This run uses the IHP SG13G2 PDK with a modified .lib file. The gates' delay, capacitance and power values were changed, so the results differ from those of the original IHP SG13G2. The other PDK files (.lef, .gds, wire RC) are unchanged.

<file path="src/rtl/qam16_rx_pkg.sv">
// ---------------------------------------------------------------------------
// qam16_rx_pkg
// Shared types and constants for the QAM16 receive-side demapper/framer.
//   state_t        : framer states (SEARCH, VERIFY, LOCKED)
//   L_*            : Gray-coded per-axis level codes produced by the slicer
//   DEF_SYNC_WORD  : default frame sync byte
//   DEF_FRAME_LEN  : default payload bytes between sync bytes
// ---------------------------------------------------------------------------
package qam16_rx_pkg;

  typedef enum logic [1:0] {
    SEARCH = 2'd0,
    VERIFY = 2'd1,
    LOCKED = 2'd2
  } state_t;

  // Gray order from most negative to most positive level
  localparam logic [1:0] L_NEG_OUT = 2'b00;
  localparam logic [1:0] L_NEG_IN  = 2'b01;
  localparam logic [1:0] L_POS_IN  = 2'b11;
  localparam logic [1:0] L_POS_OUT = 2'b10;

  localparam logic [7:0] DEF_SYNC_WORD = 8'h7E;
  localparam int         DEF_FRAME_LEN = 32;

endpackage

</file>
<file path="src/rtl/qam16_slicer.sv">
// ---------------------------------------------------------------------------
// qam16_slicer
// Registered hard-decision slicer: each signed I/Q sample pair is mapped to a
// 16QAM Gray symbol {I[1:0],Q[1:0]} one cycle after iq_valid.
// Ports:
//   clk        in   sample clock
//   rst_write  in   asynchronous active-high reset
//   iq_valid   in   sample strobe
//   i_data     in   signed in-phase sample  [DW-1:0]
//   q_data     in   signed quadrature sample [DW-1:0]
//   sym_out    out  sliced symbol (held between strobes)
//   sym_valid  out  single-cycle strobe for sym_out
// ---------------------------------------------------------------------------
module qam16_slicer
  import qam16_rx_pkg::*;
#(
  parameter int DW     = 14,
  parameter int THRESH = 1024
) (
  input  logic          clk,
  input  logic          rst_write,
  input  logic          iq_valid,
  input  logic [DW-1:0] i_data,
  input  logic [DW-1:0] q_data,
  output logic [3:0]    sym_out,
  output logic          sym_valid
);

  localparam logic signed [DW-1:0] THR_P = DW'(THRESH);
  localparam logic signed [DW-1:0] THR_N = -THR_P;

  logic [3:0] r_sym;
  logic       r_sym_valid;

  // Decision regions are closed on the upper side: +THRESH is outer,
  // -THRESH is inner, 0 is positive-inner.
  function automatic logic [1:0] slice_axis(input logic signed [DW-1:0] v);
    logic [1:0] lvl;
    if (v >= THR_P)
      lvl = L_POS_OUT;
    else if (v >= $signed({DW{1'b0}}))
      lvl = L_POS_IN;
    else if (v >= THR_N)
      lvl = L_NEG_IN;
    else
      lvl = L_NEG_OUT;
    return lvl;
  endfunction

  always_ff @(posedge clk or posedge rst_write) begin
    if (rst_write) begin
      r_sym       <= 4'd0;
      r_sym_valid <= 1'b0;
    end else begin
      r_sym_valid <= iq_valid;
      if (iq_valid)
        r_sym <= {slice_axis($signed(i_data)), slice_axis($signed(q_data))};
    end
  end

  assign sym_out   = r_sym;
  assign sym_valid = r_sym_valid;

endmodule

</file>
<file path="src/rtl/qam16_demap_framer.sv">
// ---------------------------------------------------------------------------
// qam16_demap_framer
// Slices recovered baseband I/Q to 16QAM nibbles, hunts for the sync byte in
// the nibble stream, confirms frame timing over LOCK_CNT sync slots and then
// emits payload bytes with a frame_start marker on the first byte of a frame.
// Ports:
//   clk          in   sample clock (50 MHz)
//   rst_write    in   asynchronous active-high reset
//   iq_valid     in   I/Q sample strobe
//   i_data       in   signed in-phase sample  [DW-1:0]
//   q_data       in   signed quadrature sample [DW-1:0]
//   sym_out      out  sliced symbol {I[1:0],Q[1:0]}
//   sym_valid    out  sym_out strobe
//   byte_data    out  payload byte
//   byte_valid   out  byte_data strobe (LOCKED only)
//   frame_start  out  coincides with the first payload byte of each frame
//   locked       out  frame lock indicator
//
// state  | meaning
// -------+---------------------------------------------------------------
// SEARCH | sliding 8-bit window over nibbles, waiting for SYNC_WORD
// VERIFY | byte-aligned, counting sync-slot hits until LOCK_CNT
// LOCKED | payload output; sync misses tolerated up to MISS_MAX-1 in a row
// ---------------------------------------------------------------------------
module qam16_demap_framer
  import qam16_rx_pkg::*;
#(
  parameter int         DW        = 14,
  parameter int         THRESH    = 1024,
  parameter logic [7:0] SYNC_WORD = DEF_SYNC_WORD,
  parameter int         FRAME_LEN = DEF_FRAME_LEN,
  parameter int         LOCK_CNT  = 3,
  parameter int         MISS_MAX  = 2
) (
  input  logic          clk,
  input  logic          rst_write,
  input  logic          iq_valid,
  input  logic [DW-1:0] i_data,
  input  logic [DW-1:0] q_data,
  output logic [3:0]    sym_out,
  output logic          sym_valid,
  output logic [7:0]    byte_data,
  output logic          byte_valid,
  output logic          frame_start,
  output logic          locked
);

  localparam int CW = $clog2(FRAME_LEN + 1);
  localparam int HW = $clog2(LOCK_CNT + 1);
  localparam int MW = $clog2(MISS_MAX + 1);

  localparam logic [CW-1:0] SLOT_IDX = CW'(FRAME_LEN);
  localparam logic [CW-1:0] CNT_ONE  = CW'(1);
  localparam logic [HW-1:0] HIT_ONE  = HW'(1);
  localparam logic [HW-1:0] HIT_LOCK = HW'(LOCK_CNT);
  localparam logic [MW-1:0] MISS_ONE = MW'(1);
  localparam logic [MW-1:0] MISS_LIM = MW'(MISS_MAX);

  logic [3:0]    w_sym;
  logic          w_sym_valid;
  logic [7:0]    w_sr_next;
  logic          w_sync_hit;
  logic          w_slot;

  state_t        r_state;
  logic [7:0]    r_sr8;
  logic          r_phase;
  logic [CW-1:0] r_byte_cnt;
  logic [HW-1:0] r_hit;
  logic [MW-1:0] r_miss;
  logic [7:0]    r_byte_data;
  logic          r_byte_valid;
  logic          r_frame_start;
  logic          r_locked;

  qam16_slicer #(
    .DW     (DW),
    .THRESH (THRESH)
  ) u_slicer (
    .clk       (clk),
    .rst_write (rst_write),
    .iq_valid  (iq_valid),
    .i_data    (i_data),
    .q_data    (q_data),
    .sym_out   (w_sym),
    .sym_valid (w_sym_valid)
  );

  // The shift register runs in every state, so on a phase-1 symbol the
  // updated window is exactly the completed byte.
  assign w_sr_next  = {r_sr8[3:0], w_sym};
  assign w_sync_hit = (w_sr_next == SYNC_WORD);
  assign w_slot     = (r_byte_cnt == SLOT_IDX);

  always_ff @(posedge clk or posedge rst_write) begin
    if (rst_write) begin
      r_state       <= SEARCH;
      r_sr8         <= 8'd0;
      r_phase       <= 1'b0;
      r_byte_cnt    <= '0;
      r_hit         <= '0;
      r_miss        <= '0;
      r_byte_data   <= 8'd0;
      r_byte_valid  <= 1'b0;
      r_frame_start <= 1'b0;
      r_locked      <= 1'b0;
    end else begin
      r_byte_valid  <= 1'b0;
      r_frame_start <= 1'b0;
      if (w_sym_valid) begin
        r_sr8 <= w_sr_next;
        case (r_state)
          SEARCH: begin
            if (w_sync_hit) begin
              r_state    <= VERIFY;
              r_hit      <= HIT_ONE;
              r_byte_cnt <= '0;
              r_phase    <= 1'b0;
            end
          end

          VERIFY: begin
            r_phase <= ~r_phase;
            if (r_phase) begin
              if (!w_slot) begin
                r_byte_cnt <= r_byte_cnt + CNT_ONE;
              end else begin
                r_byte_cnt <= '0;
                if (w_sync_hit) begin
                  r_hit <= r_hit + HIT_ONE;
                  if (r_hit + HIT_ONE == HIT_LOCK) begin
                    r_state  <= LOCKED;
                    r_locked <= 1'b1;
                    r_miss   <= '0;
                  end
                end else begin
                  // Window keeps this byte; the hunt resumes from here.
                  r_state <= SEARCH;
                  r_hit   <= '0;
                end
              end
            end
          end

          LOCKED: begin
            r_phase <= ~r_phase;
            if (r_phase) begin
              if (!w_slot) begin
                r_byte_data   <= w_sr_next;
                r_byte_valid  <= 1'b1;
                r_frame_start <= (r_byte_cnt == '0);
                r_byte_cnt    <= r_byte_cnt + CNT_ONE;
              end else begin
                // Frame timing is kept across a bad sync (flywheel).
                r_byte_cnt <= '0;
                if (w_sync_hit) begin
                  r_miss <= '0;
                end else if (r_miss + MISS_ONE == MISS_LIM) begin
                  r_state  <= SEARCH;
                  r_locked <= 1'b0;
                  r_hit    <= '0;
                  r_miss   <= '0;
                end else begin
                  r_miss <= r_miss + MISS_ONE;
                end
              end
            end
          end

          default: r_state <= SEARCH;
        endcase
      end
    end
  end

  assign sym_out     = w_sym;
  assign sym_valid   = w_sym_valid;
  assign byte_data   = r_byte_data;
  assign byte_valid  = r_byte_valid;
  assign frame_start = r_frame_start;
  assign locked      = r_locked;

endmodule

</file>
<file path="config.mk">
export PLATFORM = ihp-sg13g2
export DESIGN_NAME = qam16_demap_framer
export DESIGN_NICKNAME = d
export VERILOG_FILES = /design/src/rtl/qam16_rx_pkg.sv /design/src/rtl/qam16_slicer.sv /design/src/rtl/qam16_demap_framer.sv
export SDC_FILE = /design/constraint.sdc
export NUM_CORES = 1
export LEC_CHECK = 0
export ABC_AREA = 1
export BUFFER_PORTS_ARGS = -buffer_cell sg13g2_buf_2
export CAP_MARGIN = 20
export CORE_ASPECT_RATIO = 0.8
export CORE_MARGIN = 20
export CORE_UTILIZATION = 55
export CTS_BUF_LIST = sg13g2_buf_2 sg13g2_buf_4 sg13g2_buf_8
export DETAILED_ROUTE_END_ITERATION = 10
export GPL_TIMING_DRIVEN = 0
export LIB_FILES = /design/modified/sg13g2_stdcell_typ_1p20V_25C.lib
export PLACE_DENSITY = 0.93
export SKIP_LAST_GASP = 1
export SLEW_MARGIN = 10
export SYNTH_ARGS = -nofsm -noshare
export SYNTH_HDL_FRONTEND = slang
export SYNTH_HIERARCHICAL = 1
export SYNTH_SLANG_ARGS = --single-unit
export TNS_END_PERCENT = 1
</file>
<file path="constraint.sdc">
create_clock -name clk -period 1.8 [get_ports clk]
set_clock_uncertainty 0.2 [all_clocks]
set_input_delay 0.09 -clock clk [delete_from_list [all_inputs] [get_ports clk]]
set_output_delay 0.09 -clock clk [all_outputs]
set_load 0.01 [all_outputs]
</file>
<file path="ihp-sg13g2_excerpts/config.mk">
# Some lines of ihp-sg13g2/config.mk
# The design's config.mk overrides what is set with ?=.
export DONT_USE_CELLS += \
sg13g2_lgcp_1 \
sg13g2_sighold \
sg13g2_slgcp_1 \
sg13g2_dfrbp_2
export IO_PLACER_V ?= Metal2
export IO_PLACER_H ?= Metal3
export MIN_ROUTING_LAYER    ?= Metal2
export MAX_ROUTING_LAYER    ?= Metal5
</file>
<file path="ihp-sg13g2_excerpts/tech.lef">
# Some lines of ihp-sg13g2/lef/sg13g2_tech.lef
LAYER Metal2
  TYPE ROUTING ;
  DIRECTION VERTICAL ;
  PITCH 0.48 ;
  WIDTH 0.20 ;
END Metal2
LAYER Metal3
  TYPE ROUTING ;
  DIRECTION HORIZONTAL ;
  PITCH 0.42 ;
  WIDTH 0.20 ;
END Metal3
LAYER Metal4
  TYPE ROUTING ;
  DIRECTION VERTICAL ;
  PITCH 0.48 ;
  WIDTH 0.20 ;
END Metal4
LAYER Metal5
  TYPE ROUTING ;
  DIRECTION HORIZONTAL ;
  PITCH 0.42 ;
  WIDTH 0.20 ;
END Metal5
# Some lines of ihp-sg13g2/lef/sg13g2_stdcell.lef
SITE CoreSite
  CLASS CORE ;
  SIZE 0.48 BY 3.78 ;
END CoreSite
</file>
<file path="ihp-sg13g2_excerpts/setRC.tcl">
# Some lines of ihp-sg13g2/setRC.tcl
# kohm/um and pF/um, for estimates until the routed wires are extracted.
set_layer_rc -layer Metal2 -resistance 2.53519E-03 -capacitance 1.69121E-04
set_layer_rc -layer Metal3 -resistance 1.54329E-03 -capacitance 1.82832E-04
set_layer_rc -layer Metal4 -resistance 6.31424E-04 -capacitance 1.66454E-04
set_layer_rc -layer Metal5 -resistance 6.84051E-04 -capacitance 8.57431E-05
set_wire_rc -signal -resistance 2.07259E-03 -capacitance 1.73072E-04
set_wire_rc -clock -resistance 2.48603E-03 -capacitance 1.44812E-04
</file>
<file path="ihp-sg13g2_excerpts/modified/cells.lib">
/* modified .lib: these are not the original PDK's values */
/* Excerpt of the modified library that the flow read. Cells: for some kinds of gate, the type with
   the most instances after synthesis (run 1). Some cells of the worst setup path after synthesis
   (run 1) are included. Some of that path's arcs have their delay table, with only the index points
   near the path's slews and loads. Where several tables fit an arc's edges, the slowest sets its
   delay; tables that set no delay on this path are left out. The other tables are samples, cut to
   their first index points. Everything else is left out. */
/* /design/modified/sg13g2_stdcell_typ_1p20V_25C.lib (modified) */
library (sg13g2_stdcell_typ_1p20V_25C) {
  delay_model : table_lookup;
  capacitive_load_unit (1,pf);
  leakage_power_unit : "1pW";
  time_unit : "1ns";
  voltage_unit : "1V";
  nom_voltage : 1.2;
  power_lut_template (POWER_7x7ds1) {
    variable_1 : input_transition_time;
    variable_2 : total_output_net_capacitance;
  }
  lu_table_template (TIMING_DELAY_7x7ds1) {
    variable_1 : input_net_transition;
    variable_2 : total_output_net_capacitance;
  }
  power_lut_template (passive_POWER_7x1ds1) {
    variable_1 : input_transition_time;
  }
  cell (sg13g2_a21oi_1) {
    area : 9.072;
    cell_leakage_power : 127.069;
    pin (Y) {
      direction : "output";
      function : "!((A1*A2)+B1)";
      timing () {
        related_pin : "A1";
        timing_sense : negative_unate;
        timing_type : combinational;
        cell_rise (TIMING_DELAY_7x7ds1) {
          index_1 ("0.0186, 0.0966");
          index_2 ("0.001, 0.0234");
          values ( \
            "0.0581686, 0.221592", \
            "0.0900833, 0.261841" \
          );
        }
      }
    }
    pin (A1) {
      direction : "input";
      capacitance : 0.00340573;
    }
    pin (A2) {
      direction : "input";
      capacitance : 0.00344592;
    }
    pin (B1) {
      direction : "input";
      capacitance : 0.00325247;
    }
  }
  cell (sg13g2_buf_8) {
    area : 23.5872;
    cell_leakage_power : 865.863;
    pin (X) {
      direction : "output";
      function : "A";
      timing () {
        related_pin : "A";
        timing_sense : positive_unate;
        timing_type : combinational;
        cell_rise (TIMING_DELAY_7x7ds1) {
          index_1 ("0.0186, 0.0966, 0.174");
          index_2 ("0.001, 0.1872");
          values ( \
            "0.0608987, 0.140295", \
            "0.10211, 0.182788", \
            "0.128921, 0.211739" \
          );
        }
      }
    }
    pin (A) {
      direction : "input";
      capacitance : 0.00856578;
    }
  }
  cell (sg13g2_dfrbpq_1) {
    area : 48.9888;
    cell_leakage_power : 306.31;
    pin (Q) {
      direction : "output";
      function : "IQ";
      timing () {
        related_pin : "CLK";
        timing_sense : non_unate;
        timing_type : rising_edge;
        cell_rise (TIMING_DELAY_7x7ds1) {
          index_1 ("0.0186, 0.0966, 0.174");
          index_2 ("0.001, 0.0234, 0.039, 0.0648");
          values ( \
            "0.239157, 0.338981, 0.405254, 0.515215", \
            "0.296641, 0.397344, 0.463795, 0.573208", \
            "0.335915, 0.436433, 0.502867, 0.612263" \
          );
        }
      }
    }
    pin (CLK) {
      direction : "input";
      capacitance : 0.00282507;
      internal_power () {
        rise_power (passive_POWER_7x1ds1) {
          index_1 ("0.0186, 0.0966");
          values ( \
            "0.0121515, 0.0117266" \
          );
        }
      }
    }
    pin (D) {
      direction : "input";
      capacitance : 0.00144801;
    }
    pin (RESET_B) {
      direction : "input";
      capacitance : 0.00518839;
    }
    ff (IQ,IQN) {
      clear : "RESET_B'";
      clocked_on : "CLK";
      next_state : "D";
    }
  }
  cell (sg13g2_inv_1) {
    area : 5.4432;
    cell_leakage_power : 40.322;
    pin (Y) {
      direction : "output";
      function : "!(A)";
    }
    pin (A) {
      direction : "input";
      capacitance : 0.00332624;
    }
  }
  cell (sg13g2_inv_4) {
    area : 10.8864;
    pin (Y) {
      direction : "output";
      function : "!(A)";
      timing () {
        related_pin : "A";
        timing_sense : negative_unate;
        timing_type : combinational;
        cell_fall (TIMING_DELAY_7x7ds1) {
          index_1 ("0.174, 0.3294");
          index_2 ("0.001, 0.0936");
          values ( \
            "0.0702837, 0.266864", \
            "0.0877444, 0.356321" \
          );
        }
      }
    }
    pin (A) {
      direction : "input";
      capacitance : 0.0130165;
    }
  }
  cell (sg13g2_mux2_2) {
    area : 19.9584;
    cell_leakage_power : 231.969;
    pin (X) {
      direction : "output";
      function : "(!S*A0)+(S*A1)";
      timing () {
        related_pin : "S";
        timing_sense : negative_unate;
        timing_type : combinational;
        when : "(A0 * !A1)";
        cell_fall (TIMING_DELAY_7x7ds1) {
          index_1 ("0.0186, 0.0966, 0.174");
          index_2 ("0.001, 0.0468, 0.078");
          values ( \
            "0.187153, 0.279108, 0.32361", \
            "0.226181, 0.318431, 0.362704", \
            "0.25111, 0.343133, 0.387601" \
          );
        }
      }
    }
    pin (A0) {
      direction : "input";
      capacitance : 0.00390863;
    }
    pin (A1) {
      direction : "input";
      capacitance : 0.00405413;
    }
    pin (S) {
      direction : "input";
      capacitance : 0.00710947;
    }
  }
  cell (sg13g2_nand2_1) {
    area : 7.2576;
    cell_leakage_power : 58.4968;
    pin (Y) {
      direction : "output";
      function : "!(A*B)";
      internal_power () {
        related_pin : "B";
        rise_power (POWER_7x7ds1) {
          index_1 ("0.0186, 0.0966");
          index_2 ("0.001, 0.0234");
          values ( \
            "0.00193733, 0.00208386", \
            "0.00178582, 0.00194866" \
          );
        }
      }
    }
    pin (A) {
      direction : "input";
      capacitance : 0.00297251;
    }
    pin (B) {
      direction : "input";
      capacitance : 0.00306746;
    }
  }
  cell (sg13g2_nand2_2) {
    area : 10.8864;
    pin (Y) {
      direction : "output";
      function : "!(A*B)";
      timing () {
        related_pin : "A";
        timing_sense : negative_unate;
        timing_type : combinational;
        cell_fall (TIMING_DELAY_7x7ds1) {
          index_1 ("0.0966, 0.174");
          index_2 ("0.001, 0.0468");
          values ( \
            "0.0472043, 0.164788", \
            "0.0586456, 0.199668" \
          );
        }
      }
    }
    pin (A) {
      direction : "input";
      capacitance : 0.00575937;
    }
    pin (B) {
      direction : "input";
      capacitance : 0.00588452;
    }
  }
  cell (sg13g2_nor2_1) {
    area : 7.2576;
    cell_leakage_power : 88.7281;
    pin (Y) {
      direction : "output";
      function : "!(A+B)";
      internal_power () {
        related_pin : "B";
        rise_power (POWER_7x7ds1) {
          index_1 ("0.0186, 0.0966, 0.174");
          index_2 ("0.001, 0.0234, 0.039");
          values ( \
            "0.00180351, 0.00214083, 0.00214286", \
            "0.00173615, 0.00193633, 0.001965", \
            "0.00186057, 0.00191847, 0.00193384" \
          );
        }
      }
    }
    pin (A) {
      direction : "input";
      capacitance : 0.00325353;
    }
    pin (B) {
      direction : "input";
      capacitance : 0.00312339;
    }
  }
  cell (sg13g2_nor2_2) {
    area : 10.8864;
    pin (Y) {
      direction : "output";
      function : "!(A+B)";
      timing () {
        related_pin : "B";
        timing_sense : negative_unate;
        timing_type : combinational;
        cell_rise (TIMING_DELAY_7x7ds1) {
          index_1 ("0.0186, 0.0966");
          index_2 ("0.001, 0.0234, 0.039");
          values ( \
            "0.0282654, 0.0903787, 0.131927", \
            "0.0469423, 0.12125, 0.163732" \
          );
        }
      }
    }
    pin (A) {
      direction : "input";
      capacitance : 0.00620955;
    }
    pin (B) {
      direction : "input";
      capacitance : 0.00599662;
    }
  }
  cell (sg13g2_xnor2_1) {
    area : 14.5152;
    cell_leakage_power : 177.238;
    pin (Y) {
      direction : "output";
      function : "!(A^B)";
      timing () {
        related_pin : "A";
        timing_sense : non_unate;
        timing_type : combinational;
        cell_rise (TIMING_DELAY_7x7ds1) {
          index_1 ("0.0186, 0.0966");
          index_2 ("0.001, 0.0234");
          values ( \
            "0.0788743, 0.270302", \
            "0.11881, 0.316945" \
          );
        }
      }
    }
    pin (A) {
      direction : "input";
      capacitance : 0.00562179;
    }
    pin (B) {
      direction : "input";
      capacitance : 0.00508831;
    }
  }
}
</file>
(results with the modified .lib)
# After elaboration in Yosys (flattened, before gate mapping)
# Index checks and enable logic that the tools add are counted.
# classes
addsub	3
order_cmp	6
n_eq_ne	17
n_mux	52
bitwise_logic	2
reduce_logical	13
# op_table
cell	count
2-to-1 mux 2 bit	24
>= comparator 14 x 1 -> 1 bit (second input constant)	2
>= comparator 14 x 11 -> 1 bit (second input constant)	2
>= comparator 14 x 12 -> 1 bit (second input constant)	2
2-to-1 mux 1 bit	19
2-to-1 mux 6 bit	3
!= test 2 bit (second input constant)	9
AND reduction 9 bit	2
one-hot mux 2 bit (3 select lines)	2
one-hot mux 6 bit (2 select lines)	1
AND reduction 10 bit	1
== test 8 x 7 -> 1 bit (second input constant)	1
AND reduction 4 bit	2
AND reduction 8 bit	1
adder 6 x 1 -> 6 bit (second input constant)	1
== test 2 bit (second input constant)	3
== test 6 bit (second input constant)	1
zero test 6 bit	1
adder 2 x 1 -> 2 bit (second input constant)	2
one-hot mux 1 bit (2 select lines)	2
one-hot mux 2 bit (2 select lines)	1
nonzero test 2 bit	2
!= test 3 bit (second input constant)	1
AND reduction 3 bit	1
6 further kinds	7
# totals
regBits	33
inputBits	31
out_inout_bits	16
elab_cells	105

# Logic depth before layout (Yosys ltp)
# Gate-level depths: netlist (run 1).
# depth
word_depth	7
ltp_mapped	10
ltp_nobuf	10

# Modules after synthesis
# Netlist (run 1), hierarchy kept.
# by_module_without_submodules
mod	instances	cells_per_inst	area_per_inst_um2	seq_area_each_um2
qam16_demap_framer	1	198	2803.2	1371.7
qam16_slicer	1	29	471.7	244.9

# Worst setup path before layout (run 1)
# No wires, ideal clock.
# synth_path
path_kind	reg2reg
from	reg r_state[1]
to	reg r_byte_data[4] (netlist: byte_data[4])
setup_ns	0.192
t_arrival_ns	0.991
t_required_ns	1.408
path_slack_ns	0.417
path_stages_with_launch	6
n_path_buf	0
synth_period_minus_slack_ns	1.383
cell_sequence	dfrbpq_1 > inv_4 > nor2_2 > nand2_2 > nor2_2 > mux2_2
# synth_via
elab_chain_cells	2
# synth_lines
element	line	source
start: declaration	qam16_demap_framer.sv:65	state_t r_state;
start signal: assignment	qam16_demap_framer.sv:97	r_state <= SEARCH;
start signal: assignment	qam16_demap_framer.sv:115	r_state <= VERIFY;
start signal: assignment	qam16_demap_framer.sv:132	r_state <= LOCKED;
== test 2 bit	qam16_demap_framer.sv:112	case (r_state)
AND reduction 4 bit (no source line)	-	
end signal: assignment	qam16_demap_framer.sv:149	r_byte_data <= w_sr_next;
end: declaration	qam16_demap_framer.sv:71	logic [7:0] r_byte_data;
# Every way passes these cells.
# A chain may end at the register's enable or synchronous reset.

# Worst setup path in the final report (run 1)
# layout_path
from	in i_data[10]
to	reg u_slicer.r_sym[2] (netlist: u_slicer/sym_out[2])
# layout_via
elab_chain_cells	4
word_cells_on_any_way	6
classes_between	3 x order compare; 3 x mux
# layout_lines
element	line	source
start: declaration	qam16_demap_framer.sv:38	input logic [DW-1:0] i_data,
>= comparator 14 x 11 -> 1 bit	qam16_slicer.sv:43	else if (v >= THR_N)
2-to-1 mux 1 bit	qam16_slicer.sv:43	
2-to-1 mux 2 bit	qam16_slicer.sv:41	else if (v >= $signed({DW{1'b0}}))
2-to-1 mux 2 bit (*)	qam16_slicer.sv:39	if (v >= THR_P)
end signal: assignment	qam16_slicer.sv:57	r_sym <= {slice_axis($signed(i_data)), slice_axis($signed(q_data))};
end: declaration	qam16_slicer.sv:32	logic [3:0] r_sym;
# Every way passes the cells marked *; elsewhere a longest branch is shown, timed or not.

# Use of the excerpt's cells after synthesis (run 1)
# synth_cell_usage
lib_cell	count	total_area_um2
nand2_1	59	428.2
dfrbpq_1	33	1616.6
nor2_1	28	203.2
inv_1	21	114.3
nor2_2	13	141.5
a21oi_1	12	108.9
nand2_2	9	98.0
inv_4	3	32.7
mux2_2	2	39.9
buf_8	1	23.6
xnor2_1	1	14.5
types not in the excerpt (12)	45	453.6
all cells	227	3275.0

# Worst setup path after synthesis (run 1), arc by arc
# No wires, ideal clock.
# synth_launch
path_kind	reg2reg
launch_clock_arrival_ns	0.0000
# synth_path_arcs
lib_cell	arc	edges	in_slew_ns	fanout	load_pF	cell_delay_ns	out_arrival_ns
dfrbpq_1	CLK->Q	rise->rise	0.0000	5	0.0320	0.3618	0.3618
inv_4	A->Y	rise->fall	0.2108	1	0.0058	0.0856	0.4474
nor2_2	B->Y	fall->rise	0.0656	5	0.0210	0.1017	0.5490
nand2_2	A->Y	rise->fall	0.0996	2	0.0092	0.0688	0.6179
nor2_2	A->Y	fall->rise	0.0518	6	0.0327	0.1332	0.7511
mux2_2	S->X	rise->fall	0.1377	1	0.0015	0.2403	0.9914
# synth_path_end
t_arrival_ns	0.9914
t_required_ns	1.4082
path_slack_ns	0.4168

(results with the modified .lib)
==> results of run 1 <==
## metrics by stage
stage          TNS, ps  hold WS (ps)  std cells  setup WS (ps)  total power [W]
2_1_floorplan        0         -60.7        227            218          0.00199
3_3_place_gp     -6020          74.9        253           -220          0.00218
3_5_place_dp         0          84.2        259           13.3          0.00222
4_1_cts              0           124        286           1.10          0.00264
5_1_grt          -43.3           137        286          -43.3          0.00277
6_report             0           126        286         0.0877          0.00262
## cells by family after synthesis
| group | after synthesis | synth area share, % |
|---|---|---|
| xor+xnor | 1 | 0.443 |
| buf+inv | 28 | 5.93 |
| flops | 33 | 49.4 |
| mux | 2 | 1.22 |
| simple gates | 147 | 38.0 |
| compound gates | 16 | 5.04 |
## placed cells by master (no fill, tap or decap)
cell type / Yosys / final
sg13g2_nand2b_1: 6 / 6
sg13g2_mux2_2: 2 / 2
sg13g2_a21oi_1: 12 / 12
sg13g2_buf_1: 0 / 5
sg13g2_inv_4: 3 / 3
sg13g2_dlygate4sd3_1: 0 / 11
sg13g2_buf_8: 1 / 1
sg13g2_inv_2: 2 / 2
sg13g2_nand3_1: 8 / 8
sg13g2_nor2b_1: 8 / 8
sg13g2_dfrbpq_1: 33 / 33
sg13g2_nand2_1: 59 / 59
sg13g2_nand3b_1: 1 / 1
sg13g2_nand2_2: 9 / 9
sg13g2_a21o_1: 1 / 1
sg13g2_buf_4: 0 / 9
sg13g2_nor2b_2: 6 / 6
sg13g2_nor2_2: 13 / 13
sg13g2_xnor2_1: 1 / 1
sg13g2_a21oi_2: 3 / 3
sg13g2_nor3_1: 7 / 7
sg13g2_inv_1: 21 / 28
sg13g2_buf_2: 1 / 28
sg13g2_nor4_1: 1 / 1
sg13g2_nand4_1: 1 / 1
sg13g2_nor2_1: 28 / 28
## sequential cells by signal, indices dropped and copies added (netlist names)
| signal | flops |
|---|---|
| r_byte_cnt | 6 |
| frame_start | 1 |
| r_hit | 2 |
| u_slicer/sym_valid | 1 |
| byte_valid | 1 |
| r_state | 2 |
| r_miss | 2 |
| u_slicer/sym_out | 4 |
| locked | 1 |
| byte_data | 8 |
| r_phase | 1 |
| r_sr8 | 4 |
## worst max-delay path: stages
cell and delay [ps]:
sg13g2_dlygate4sd3_1 410, sg13g2_buf_2 100, sg13g2_nor3_1 110, sg13g2_dlygate4sd3_1 460
sg13g2_nand2_1 50, sg13g2_dlygate4sd3_1 410, sg13g2_nand3b_1 40
## final cells by class
class | instances | share of cell area [%]
repair buffers | 43 | 11.8
clock buffers | 9 | 3.35
plain buffers | 2 | 0.836
clock inverters | 7 | 0.976
flip-flops and latches | 33 | 41.4
multi-input cells | 166 | 37.5
inverters | 26 | 4.14
## power groups by stage
stage	registers (W)	clock network (W)	logic, W
floorplan	0.00154	0	0.000452
global placement	0.00153	0	0.000652
detailed placement	0.00154	0	0.000678
CTS	0.00153	0.000412	0.000699
global route	0.00154	0.000445	0.000779
finish	0.00152	0.000404	0.000696
## path summary, 6_finish.rpt
check,startpoint,slack (ps),endpoint
max in group asynchronous,rst_write,580,byte_data[3]
setup / recovery,i_data[10],0.09,u_slicer/sym_out[2]
setup reg to reg,r_state[1],120,byte_data[2]
min in group clk,r_miss[1],210,r_miss[1]
hold / removal,rst_write,130,u_slicer/sym_out[2]
hold reg to reg,r_miss[1],210,r_miss[1]
## timing repair
| action | CTS | global route |
|---|---|---|
| endpoints found under the hold margin | 5 | 0 |
| resized for setup | 0 | 1 |
| endpoints found under the setup margin | 0 | 6 |
| hold buffers | 11 | 0 |
## layer usage
layer	vias up	routed length, um	track usage, %
Metal5	-	0	0
Metal4	0	245	0
Metal3	54	2620	10.2
Metal2	682	3190	17.1
Metal1	839	-	-
==> metrics.txt, run 1 <==
# TYPE chip_impl_metric gauge
chip_impl_metric{name="number_of_max_fanout_violations_in_the_final_report",unit=""} 0
chip_impl_metric{name="core",unit="um2"} 5520
chip_impl_metric{name="tap_cells",unit=""} 0
chip_impl_metric{name="synthesis.nets",unit=""} 258
chip_impl_metric{name="post-route-util",unit="%"} 70.7
chip_impl_metric{name="seqPwrFrac",unit="%"} 58.1
chip_impl_metric{name="synth.avg_cell_area",unit="um2"} 14.4
chip_impl_metric{name="share_of_power_burned_in_combinational_logic",unit="%"} 26.5
chip_impl_metric{name="grt_pass1_vias",unit=""} 1610
chip_impl_metric{name="via_density_per_instance",unit=""} 5.51
chip_impl_metric{name="power_density",unit="nW/um2"} 672
chip_impl_metric{name="synth_seq_cells",unit=""} 33
chip_impl_metric{name="max_freq",unit="MHz"} 556
chip_impl_metric{name="synth.yosys.seq_area_share",unit="%"} 49.4
chip_impl_metric{name="netlist-cell-type-count",unit=""} 23
chip_impl_metric{name="synthesis.instances",unit=""} 227
chip_impl_metric{name="cts.path.max_buffers",unit=""} 2
chip_impl_metric{name="grt_pass1_wl",unit="um"} 9990
chip_impl_metric{name="p_clk_share",unit="%"} 15.4
chip_impl_metric{name="finalInstanceArea",unit="um2"} 3900
chip_impl_info{name="ys_dominant_reg_cell",value="sg13g2_dfrbpq_1"} 1
chip_impl_metric{name="antenna_found_initial",unit=""} 0
chip_impl_metric{name="finalHoldViolCount",unit=""} 0
chip_impl_metric{name="io_pins",unit=""} 47
chip_impl_metric{name="dpl-instance-area",unit="um2"} 3550
chip_impl_metric{name="final_layout_fill_cell_count",unit=""} 266
chip_impl_metric{name="multiInputGateArea",unit="um2"} 1460
chip_impl_metric{name="grt-ovfl-total",unit=""} 0
chip_impl_metric{name="route.detailed.drc",unit=""} 0
chip_impl_metric{name="route.vias.total",unit=""} 1575
chip_impl_metric{name="grt_use_total",unit="%"} 6.62
chip_impl_metric{name="cts_buffers",unit=""} 9
chip_impl_metric{name="placement_row_count",unit=""} 17
chip_impl_metric{name="setup_viol_count_final",unit=""} 0
chip_impl_metric{name="ir_drop",unit="uV"} 5390
chip_impl_metric{name="die_wd",unit="um"} 126
chip_impl_info{name="synth_most_common_cell",value="sg13g2_nand2_1"} 1
chip_impl_metric{name="antenna-diode-count",unit=""} 0
chip_impl_metric{name="drv.max_cap_violation_count",unit=""} 0
chip_impl_metric{name="wirelength",unit="um"} 6050
chip_impl_metric{name="largest_net_degree_at_the_start_of_global_routing",unit=""} 9
chip_impl_metric{name="period_share",unit="%"} 100
chip_impl_metric{name="syn_to_final_growth",unit="%"} 19.2
chip_impl_metric{name="synth.cell_area",unit="um2"} 3270
chip_impl_metric{name="worst-endpoint-required",unit="ps"} 1670
chip_impl_metric{name="p_int",unit="W"} 0.00191
chip_impl_metric{name="yosysWarnings",unit=""} 4
chip_impl_metric{name="placement.io_buffers",unit=""} 26
chip_impl_info{name="grt_setup_unrepaired",value="true"} 1
chip_impl_metric{name="drt_iter0_drc",unit=""} 90
chip_impl_metric{name="detailedRoute.firstPassIterationCount",unit=""} 4
chip_impl_metric{name="r2r.worst_path.cells",unit=""} 8
chip_impl_metric{name="count_of_buffers_added_by_post_cts_timing_repair_for_setup",unit=""} 0
chip_impl_metric{name="worst_skew_pair.late_latency",unit="ps"} 250
chip_impl_metric{name="floorplan.initialDensity",unit="%"} 59.3
chip_impl_metric{name="psw",unit="W"} 0.000716
chip_impl_info{name="synth.top_cells.by_area",value="sg13g2_dfrbpq_1 (49%), sg13g2_nand2_1 (13%), sg13g2_nor2_1 (6.2%)"} 1
chip_impl_metric{name="ant_nets",unit=""} 0
chip_impl_metric{name="drive_gt1_share",unit="%"} 26.6
chip_impl_info{name="cts.root.buffer_cell",value="sg13g2_buf_4"} 1
chip_impl_metric{name="cp_max_fo",unit=""} 2
chip_impl_metric{name="die-area",unit="um2"} 13800
chip_impl_info{name="post_synth_top_area_cell",value="sg13g2_dfrbpq_1"} 1
chip_impl_metric{name="die_h",unit="um"} 109
chip_impl_metric{name="worst-endpoint-arrival",unit="ps"} 1670
chip_impl_info{name="ys_top_cells_by_count",value="sg13g2_nand2_1 (59), sg13g2_dfrbpq_1 (33), sg13g2_nor2_1 (28)"} 1
chip_impl_metric{name="gpl.final_weighted_congestion",unit=""} 0.523
chip_impl_info{name="worst_hold_path_type",value="in -> async"} 1
chip_impl_info{name="crit_type",value="in -> reg"} 1
chip_impl_metric{name="final_stage_net_count",unit=""} 312
chip_impl_metric{name="hpwl",unit="um"} 4260
chip_impl_metric{name="layout_min_cycle_time",unit="ps"} 1800
chip_impl_metric{name="leakagePower",unit="nW"} 136
chip_impl_metric{name="synth_top_area_share",unit="%"} 49.4
chip_impl_metric{name="ff_latch_area",unit="um2"} 1620
chip_impl_metric{name="ctsHtreeMaxLevel",unit=""} 3
chip_impl_metric{name="timing.final.max_slew_violations",unit=""} 0
chip_impl_info{name="startpoint_type",value="input pin"} 1
chip_impl_metric{name="worst_slew_margin_rel",unit="%"} 89.2
chip_impl_metric{name="tightestPinTransition",unit="ps"} 270
chip_impl_metric{name="switching_share",unit="%"} 27.3
chip_impl_metric{name="clk_sinks",unit=""} 33
chip_impl_metric{name="routed_wire_length_per_instance",unit="um"} 21.1
chip_impl_info{name="run_status",value="finished clean"} 1
chip_impl_info{name="tritoncts",value="done"} 1
chip_impl_metric{name="cts.clk_slew.worst_paths",unit="ps"} 50
chip_impl_info{name="crit_path_end_kind",value="register"} 1
No activity file was read; power rests on OpenSTA's default activity.
==> inputs of run 2 (changes only) <==
==> constraint.sdc (replaced) <==
create_clock -name clk -period 1.75 [get_ports clk]
set_clock_uncertainty 0.2 [all_clocks]
set_input_delay 0.0875 -clock clk [delete_from_list [all_inputs] [get_ports clk]]
set_output_delay 0.0875 -clock clk [all_outputs]
set_load 0.01 [all_outputs]
(results with the modified .lib)
==> run 2 against run 1 <==
Compared with the run above: global-route usage unchanged; cell count shrank 0.35%; flip-flop and latch count stayed put; total power is 2.8% higher; largest cell class unchanged.
==> metrics.txt, run 2 (synthesis gave the netlist of run 1 again) <==
# TYPE chip_impl_metric gauge
chip_impl_info{name="run_status",value="finished clean"} 1
chip_impl_info{name="cts.root.buffer_cell",value="sg13g2_buf_4"} 1
chip_impl_metric{name="worst_skew_pair.late_latency",unit="ps"} 250
chip_impl_metric{name="power_density",unit="nW/um2"} 693
chip_impl_info{name="layout.cells.most_common",value="sg13g2_nand2_1"} 1
chip_impl_metric{name="via_density_per_instance",unit=""} 5.52
chip_impl_info{name="most-common-layout-cells",value="sg13g2_nand2_1 (59), sg13g2_dfrbpq_1 (33), sg13g2_inv_1 (28), sg13g2_nor2_1 (28), sg13g2_buf_2 (28)"} 1
chip_impl_metric{name="largest_register_ffs",unit=""} 8
chip_impl_info{name="grt_setup_unrepaired",value="true"} 1
chip_impl_metric{name="grt_use_total",unit="%"} 6.62
chip_impl_metric{name="finalHoldViolCount",unit=""} 0
chip_impl_metric{name="layout_min_cycle_time",unit="ps"} 1720
chip_impl_metric{name="cts.clk_slew.worst_paths",unit="ps"} 50
chip_impl_metric{name="floorplan.initialDensity",unit="%"} 59.3
chip_impl_metric{name="max_freq",unit="MHz"} 580
chip_impl_metric{name="io_pins",unit=""} 47
chip_impl_metric{name="tightestPinTransition",unit="ps"} 271
chip_impl_metric{name="drv.max_cap_violation_count",unit=""} 0
chip_impl_metric{name="post-route-util",unit="%"} 70.4
chip_impl_metric{name="detailedRoute.firstPassIterationCount",unit=""} 4
chip_impl_metric{name="placement_row_count",unit=""} 17
chip_impl_info{name="startpoint_type",value="input pin"} 1
chip_impl_metric{name="tap_cells",unit=""} 0
chip_impl_metric{name="number_of_max_fanout_violations_in_the_final_report",unit=""} 0
chip_impl_metric{name="place_worst_setup_slack",unit="ps"} -36.7
chip_impl_metric{name="antenna_found_initial",unit=""} 0
chip_impl_metric{name="grt-ovfl-total",unit=""} 0
chip_impl_metric{name="cp_max_fo",unit=""} 2
chip_impl_metric{name="clk_sinks",unit=""} 33
chip_impl_metric{name="grt_pass1_vias",unit=""} 1610
chip_impl_info{name="worstReg2RegStart",value="r_state[1]"} 1
chip_impl_metric{name="routed_wire_length_per_instance",unit="um"} 21.0
chip_impl_metric{name="syn_to_final_growth",unit="%"} 18.7
chip_impl_metric{name="count_of_buffers_added_by_post_cts_timing_repair_for_setup",unit=""} 0
chip_impl_metric{name="route.vias.total",unit=""} 1573
chip_impl_info{name="worst_hold_path_type",value="in -> async"} 1
chip_impl_metric{name="placement.io_buffers",unit=""} 26
chip_impl_metric{name="drt_iter0_drc",unit=""} 92
chip_impl_metric{name="largest_net_degree_at_the_start_of_global_routing",unit=""} 9
chip_impl_metric{name="grt_pass1_wl",unit="um"} 9990
chip_impl_metric{name="worst-endpoint-arrival",unit="ps"} 1590
chip_impl_info{name="tritoncts",value="done"} 1
chip_impl_metric{name="final_stage_net_count",unit=""} 311
chip_impl_metric{name="gpl.final_weighted_congestion",unit=""} 0.523
chip_impl_metric{name="finalInstanceArea",unit="um2"} 3890
chip_impl_metric{name="ant_nets",unit=""} 0
chip_impl_info{name="crit_path_end_kind",value="register"} 1
chip_impl_metric{name="worst_slew_margin_rel",unit="%"} 89.2
chip_impl_metric{name="r2r.worst_path.cells",unit=""} 8
chip_impl_metric{name="worst-endpoint-required",unit="ps"} 1620
chip_impl_metric{name="core",unit="um2"} 5520
chip_impl_metric{name="final_layout_fill_cell_count",unit=""} 268
chip_impl_metric{name="cts.path.max_buffers",unit=""} 2
chip_impl_metric{name="ir_drop",unit="uV"} 5550
chip_impl_metric{name="antenna-diode-count",unit=""} 0
chip_impl_metric{name="detail_route.wirelength.metal2",unit="um"} 3060
chip_impl_metric{name="die-area",unit="um2"} 13800
chip_impl_metric{name="tns",unit="ps"} 0
chip_impl_metric{name="metal4RoutedLength",unit="um"} 311
chip_impl_metric{name="dpl-instance-area",unit="um2"} 3550
chip_impl_info{name="top_layer",value="Metal4"} 1
chip_impl_metric{name="ctsHtreeMaxLevel",unit=""} 3
chip_impl_metric{name="die_wd",unit="um"} 126
chip_impl_metric{name="leakagePower",unit="nW"} 137
chip_impl_info{name="worst_r2r_endpoint",value="byte_data[2]"} 1
chip_impl_metric{name="timing.final.max_slew_violations",unit=""} 0
chip_impl_metric{name="period_share",unit="%"} 98.6
chip_impl_metric{name="setup_viol_count_final",unit=""} 0
chip_impl_metric{name="final_cells",unit=""} 285
chip_impl_metric{name="die_h",unit="um"} 109
chip_impl_metric{name="cts_buffers",unit=""} 9
chip_impl_metric{name="worst-r2r-setup-slack",unit="ps"} 70
chip_impl_info{name="crit_type",value="in -> reg"} 1
chip_impl_metric{name="wirelength",unit="um"} 5980
chip_impl_metric{name="route.detailed.drc",unit=""} 0
chip_impl_metric{name="hpwl",unit="um"} 4260
chip_impl_metric{name="drive_gt1_share",unit="%"} 26.7
chip_impl_metric{name="final.setup.worst_slack",unit="ps"} 25.3
chip_impl_metric{name="post-place-cells",unit=""} 259
chip_impl_metric{name="metal3RoutedLength",unit="um"} 2610
-- run 2: cell count changes in the layout (fill, tap and decap cells not counted) --
cell	before	now
sg13g2_dlygate4sd3_1	11	10
-- run 2: stage by stage --
stage	hold WS (ps)	power [W]
2_1_floorplan	-63.2	0.00204
3_3_place_gp	72.4	0.00224
3_5_place_dp	81.7	0.00228
4_1_cts	122	0.00271
5_1_grt	135	0.00285
6_report	125	0.00270
-- run 2: what timing repair did --
item                                    in CTS  in global routing
cloned                                       0                  0
hold endpoints to repair                     5                  0
endpoints found under the setup margin       5                  5
gates resized for setup                      1                  0
hold buffers                                11                  0
pin swaps                                    0                  0
-- run 2: power breakdown --
group          internal [W]  switching (W)
Sequential          0.00145       0.000119
Combinational      0.000293       0.000421
Clock              0.000220       0.000194
-- run 2: worst max-delay path, stage by stage --
cell	delay (ps)
sg13g2_dlygate4sd3_1	400
sg13g2_buf_2	100
sg13g2_nand2_1	60
sg13g2_nand2_1	40
sg13g2_dlygate4sd3_1	410
sg13g2_nand2_2	50
sg13g2_dlygate4sd3_1	420
sg13g2_nand2_2	30
-- run 2: layer usage --
metal / vias to the layer above / track usage (%)
Metal1: 838 / -
Metal3: 56 / 10.2
Metal5: - / 0
Metal4: 0 / 0
Metal2: 679 / 17.1
-- run 2: cell type report --
cell class | instances | area, um2 | area share [%]
clock buffer | 9 | 131 | 3.36
sequential | 33 | 1620 | 41.6
inverter | 26 | 161 | 4.15
multi-input combinational | 166 | 1460 | 37.7
clock inverter | 7 | 38.1 | 0.980
timing repair buffer | 42 | 445 | 11.4
buffer | 2 | 32.7 | 0.840
-- run 2: worst max-delay path by stage --
stage | startpoint | end | slack, ps | cells after the start
6_report | q_data[12] | u_slicer/sym_out[0] | 30 | 8
5_1_grt | q_data[12] | u_slicer/sym_out[0] | -20 | 8
4_1_cts | r_state[1] | byte_data[2] | 60 | 8
3_5_place_dp | r_state[1] | byte_data[3] | -40 | 7
3_3_place_gp | rst_write | r_byte_cnt[0] | -270 | 2
2_1_floorplan | rst_write | byte_data[0] | 170 | 1
==> inputs of run 3 (changes only) <==
--- a/config.mk
+++ b/config.mk
@@ -10,12 +10,11 @@
 export CAP_MARGIN = 20
 export CORE_ASPECT_RATIO = 0.8
 export CORE_MARGIN = 20
-export CORE_UTILIZATION = 55
-export CTS_BUF_LIST = sg13g2_buf_2 sg13g2_buf_4 sg13g2_buf_8
+export CORE_UTILIZATION = 54
 export DETAILED_ROUTE_END_ITERATION = 10
 export GPL_TIMING_DRIVEN = 0
 export LIB_FILES = /design/modified/sg13g2_stdcell_typ_1p20V_25C.lib
-export PLACE_DENSITY = 0.93
+export PLACE_DENSITY = 0.92
 export SKIP_LAST_GASP = 1
 export SLEW_MARGIN = 10
 export SYNTH_ARGS = -nofsm -noshare
(results with the modified .lib)
==> run 3 against run 2 <==
Compared with the run above: the run now ends with hold timing unresolved; sequential power barely moved; clock-buffer cell count unchanged; register-to-register slack better by 20 ps; highest routed layer is now Metal5; maximum frequency up 2.7%; worst setup slack improved by 46 ps; design area fell by 0.65%; critical path depth fell by 1; via count is 2.9% lower; core utilization down 1.2 points; die area is 1.2% higher.
==> metrics.txt, run 3 (synthesis gave the netlist of run 1 again) <==
# TYPE chip_impl_metric gauge
chip_impl_info{name="run_status",value="finished with violations"} 1
chip_impl_info{name="violations",value="hold timing"} 1
chip_impl_metric{name="tightestPinTransition",unit="ps"} 270
chip_impl_info{name="startpoint_type",value="input pin"} 1
chip_impl_metric{name="drt_iter0_drc",unit=""} 71
chip_impl_metric{name="wirelength",unit="um"} 5790
chip_impl_metric{name="worst-endpoint-arrival",unit="ps"} 1550
chip_impl_metric{name="layout_min_cycle_time",unit="ps"} 1680
chip_impl_info{name="crit_path_end_kind",value="register"} 1
chip_impl_metric{name="worst_skew_pair.late_latency",unit="ps"} 250
chip_impl_metric{name="worst-path-buf-inv",unit=""} 4
chip_impl_metric{name="ir_drop",unit="uV"} 6820
chip_impl_metric{name="die_wd",unit="um"} 127
chip_impl_metric{name="whs_path_depth",unit=""} 6
chip_impl_metric{name="metal3RoutedLength",unit="um"} 2530
chip_impl_metric{name="period_share",unit="%"} 95.9
chip_impl_metric{name="post-place-cells",unit=""} 260
chip_impl_metric{name="core",unit="um2"} 5580
chip_impl_metric{name="detail_route.wirelength.metal2",unit="um"} 3150
chip_impl_metric{name="worst-endpoint-required",unit="ps"} 1620
chip_impl_metric{name="cp_max_fo",unit=""} 2
chip_impl_info{name="cpMostUsedCell",value="sg13g2_dlygate4sd3_1"} 1
chip_impl_metric{name="cts_buffers",unit=""} 9
chip_impl_info{name="worst_r2r_endpoint",value="byte_data[2]"} 1
chip_impl_info{name="layout.cells.most_common",value="sg13g2_nand2_1"} 1
chip_impl_metric{name="finalInstanceArea",unit="um2"} 3860
chip_impl_metric{name="detailedRoute.firstPassIterationCount",unit=""} 4
chip_impl_metric{name="route.vias.total",unit=""} 1527
chip_impl_metric{name="grt-ovfl-total",unit=""} 0
chip_impl_metric{name="die-area",unit="um2"} 13900
chip_impl_metric{name="timing.final.max_slew_violations",unit=""} 0
chip_impl_info{name="crit_path_top_delay_cell",value="sg13g2_dlygate4sd3_1"} 1
chip_impl_metric{name="drv.max_cap_violation_count",unit=""} 0
chip_impl_info{name="hp-start",value="q_data[11]"} 1
chip_impl_metric{name="ff_latch_area",unit="um2"} 1620
chip_impl_metric{name="grt_pass1_wl",unit="um"} 9790
chip_impl_info{name="crit_path_cell_trace",value="dlygate4sd3_1 > buf_2 > nor3_1 > dlygate4sd3_1 > nand2_1 > nand3b_1 > dlygate4sd3_1"} 1
chip_impl_metric{name="final_stage_net_count",unit=""} 310
chip_impl_info{name="most-common-layout-cells",value="sg13g2_nand2_1 (59), sg13g2_dfrbpq_1 (33), sg13g2_inv_1 (28), sg13g2_nor2_1 (28), sg13g2_buf_2 (28)"} 1
chip_impl_metric{name="hpwl",unit="um"} 4140
chip_impl_metric{name="placement_row_count",unit=""} 17
chip_impl_metric{name="cts.clk_slew.worst_paths",unit="ps"} 50
chip_impl_metric{name="gpl.final_weighted_congestion",unit=""} 0.520
chip_impl_metric{name="final_layout_fill_cell_count",unit=""} 245
chip_impl_metric{name="final.setup.worst_slack",unit="ps"} 71.3
chip_impl_metric{name="placement.io_buffers",unit=""} 26
chip_impl_metric{name="antenna_found_initial",unit=""} 0
chip_impl_metric{name="place_worst_setup_slack",unit="ps"} 4.69
chip_impl_info{name="cts.root.buffer_cell",value="sg13g2_buf_4"} 1
chip_impl_metric{name="via_density_per_instance",unit=""} 5.38
chip_impl_metric{name="metal4RoutedLength",unit="um"} 89
chip_impl_metric{name="antenna-diode-count",unit=""} 0
chip_impl_metric{name="power_density",unit="nW/um2"} 699
chip_impl_metric{name="final_cells",unit=""} 284
chip_impl_metric{name="tap_cells",unit=""} 0
chip_impl_info{name="whs_endpoint",value="u_slicer/sym_out[0]"} 1
chip_impl_metric{name="drive_gt1_share",unit="%"} 26.8
chip_impl_metric{name="leakagePower",unit="nW"} 151
chip_impl_metric{name="io_pins",unit=""} 47
chip_impl_metric{name="largest_net_degree_at_the_start_of_global_routing",unit=""} 9
chip_impl_metric{name="worst-r2r-setup-slack",unit="ps"} 90
chip_impl_metric{name="multiInputGateArea",unit="um2"} 1460
chip_impl_metric{name="number_of_max_fanout_violations_in_the_final_report",unit=""} 0
chip_impl_metric{name="largest_register_ffs",unit=""} 8
chip_impl_metric{name="cpPeakStageDelay",unit="ps"} 420
chip_impl_metric{name="grt_pass1_vias",unit=""} 1574
chip_impl_metric{name="setup_viol_count_final",unit=""} 0
chip_impl_metric{name="floorplan.initialDensity",unit="%"} 58.7
chip_impl_metric{name="syn_to_final_growth",unit="%"} 18.0
chip_impl_info{name="worst_hold_path_type",value="in -> reg"} 1
chip_impl_info{name="worstReg2RegStart",value="r_state[1]"} 1
chip_impl_metric{name="worst_slew_margin_rel",unit="%"} 89.2
chip_impl_metric{name="die_h",unit="um"} 110
chip_impl_metric{name="finalHoldViolCount",unit=""} 1
chip_impl_metric{name="routed_wire_length_per_instance",unit="um"} 20.4
chip_impl_metric{name="r2r.worst_path.cells",unit=""} 8
chip_impl_metric{name="dpl-instance-area",unit="um2"} 3560
chip_impl_metric{name="route.detailed.drc",unit=""} 0
chip_impl_metric{name="clk_sinks",unit=""} 33
chip_impl_metric{name="ctsHtreeMaxLevel",unit=""} 3
chip_impl_info{name="tritoncts",value="done"} 1
chip_impl_info{name="grt_setup_unrepaired",value="true"} 1
chip_impl_metric{name="ant_nets",unit=""} 0
chip_impl_metric{name="grt_use_total",unit="%"} 6.29
chip_impl_metric{name="hold_ws",unit="ps"} -7.82
chip_impl_info{name="path_delay_family",value="buffers and inverters"} 1
chip_impl_metric{name="cts.path.max_buffers",unit=""} 2
chip_impl_info{name="crit_type",value="in -> reg"} 1
chip_impl_metric{name="max_freq",unit="MHz"} 596
## run 3: cell types whose count changed in the layout (fill, tap and decap cells not counted), sizes merged
cell         before  now
dlygate4sd3      10    8
buf              43   44
## run 3: worst max-delay path by stage
| stage | startpoint | endpoint | slack [ps] | cells after the start |
|---|---|---|---|---|
| after global routing | r_state[1] | byte_data[2] | -3 | 8 |
| final | i_data[10] | u_slicer/sym_out[2] | 70 | 7 |
| after floorplan | rst_write | byte_data[0] | 170 | 1 |
| after detailed placement | r_state[1] | byte_data[6] | 5 | 7 |
| after global placement | rst_write | r_byte_cnt[2] | -260 | 2 |
| after CTS | q_data[13] | u_slicer/sym_out[0] | 80 | 8 |
## run 3: worst min-delay path: cells and delay by family
family,cells,cell delay [ps]
buf+inv,1,70
simple gates,5,220
## run 3: power by group
group	total, W	switching (W)	internal (W)
Sequential	0.00156	0.000115	0.00145
Clock	0.000414	0.000194	0.000220
Combinational	0.000722	0.000430	0.000292
## run 3: what timing repair did
item                                   CTS  global route
setup buffers                            0             0
endpoints found under the hold margin    5             0
gates resized for setup                  1             0
hold buffers                             9             0
setup endpoints to repair                3             2
## run 3: per-layer routing
layer	GRT usage, %	vias to the layer above	share of wire (%)
Metal1	-	837	-
Metal3	9.59	22	44
Metal2	16.3	666	54
Metal4	0	2	1.5
Metal5	0	-	0.22
## run 3: through the flow
| step | hold slack [ps] | setup TNS (ps) | total power, W | util (%) |
|---|---|---|---|---|
| finish | -7.82 | 0 | 0.00270 | 69.2 |
| global route | 0.0547 | -3.10 | 0.00285 | 69.2 |
| CTS | 113 | 0 | 0.00271 | 69.5 |
| detailed placement | 73.3 | 0 | 0.00228 | 63.8 |
| global placement | 73.7 | -7160 | 0.00225 | 62.9 |
| floorplan | -63.2 | 0 | 0.00204 | - |
## run 3: final cells by class
type / count / area share (%)
sequential: 33 / 41.9
multi-input combinational: 166 / 37.9
timing repair buffer: 41 / 10.9
inverter: 26 / 4.18
clock buffer: 9 / 3.38
clock inverter: 7 / 0.986
buffer: 2 / 0.845
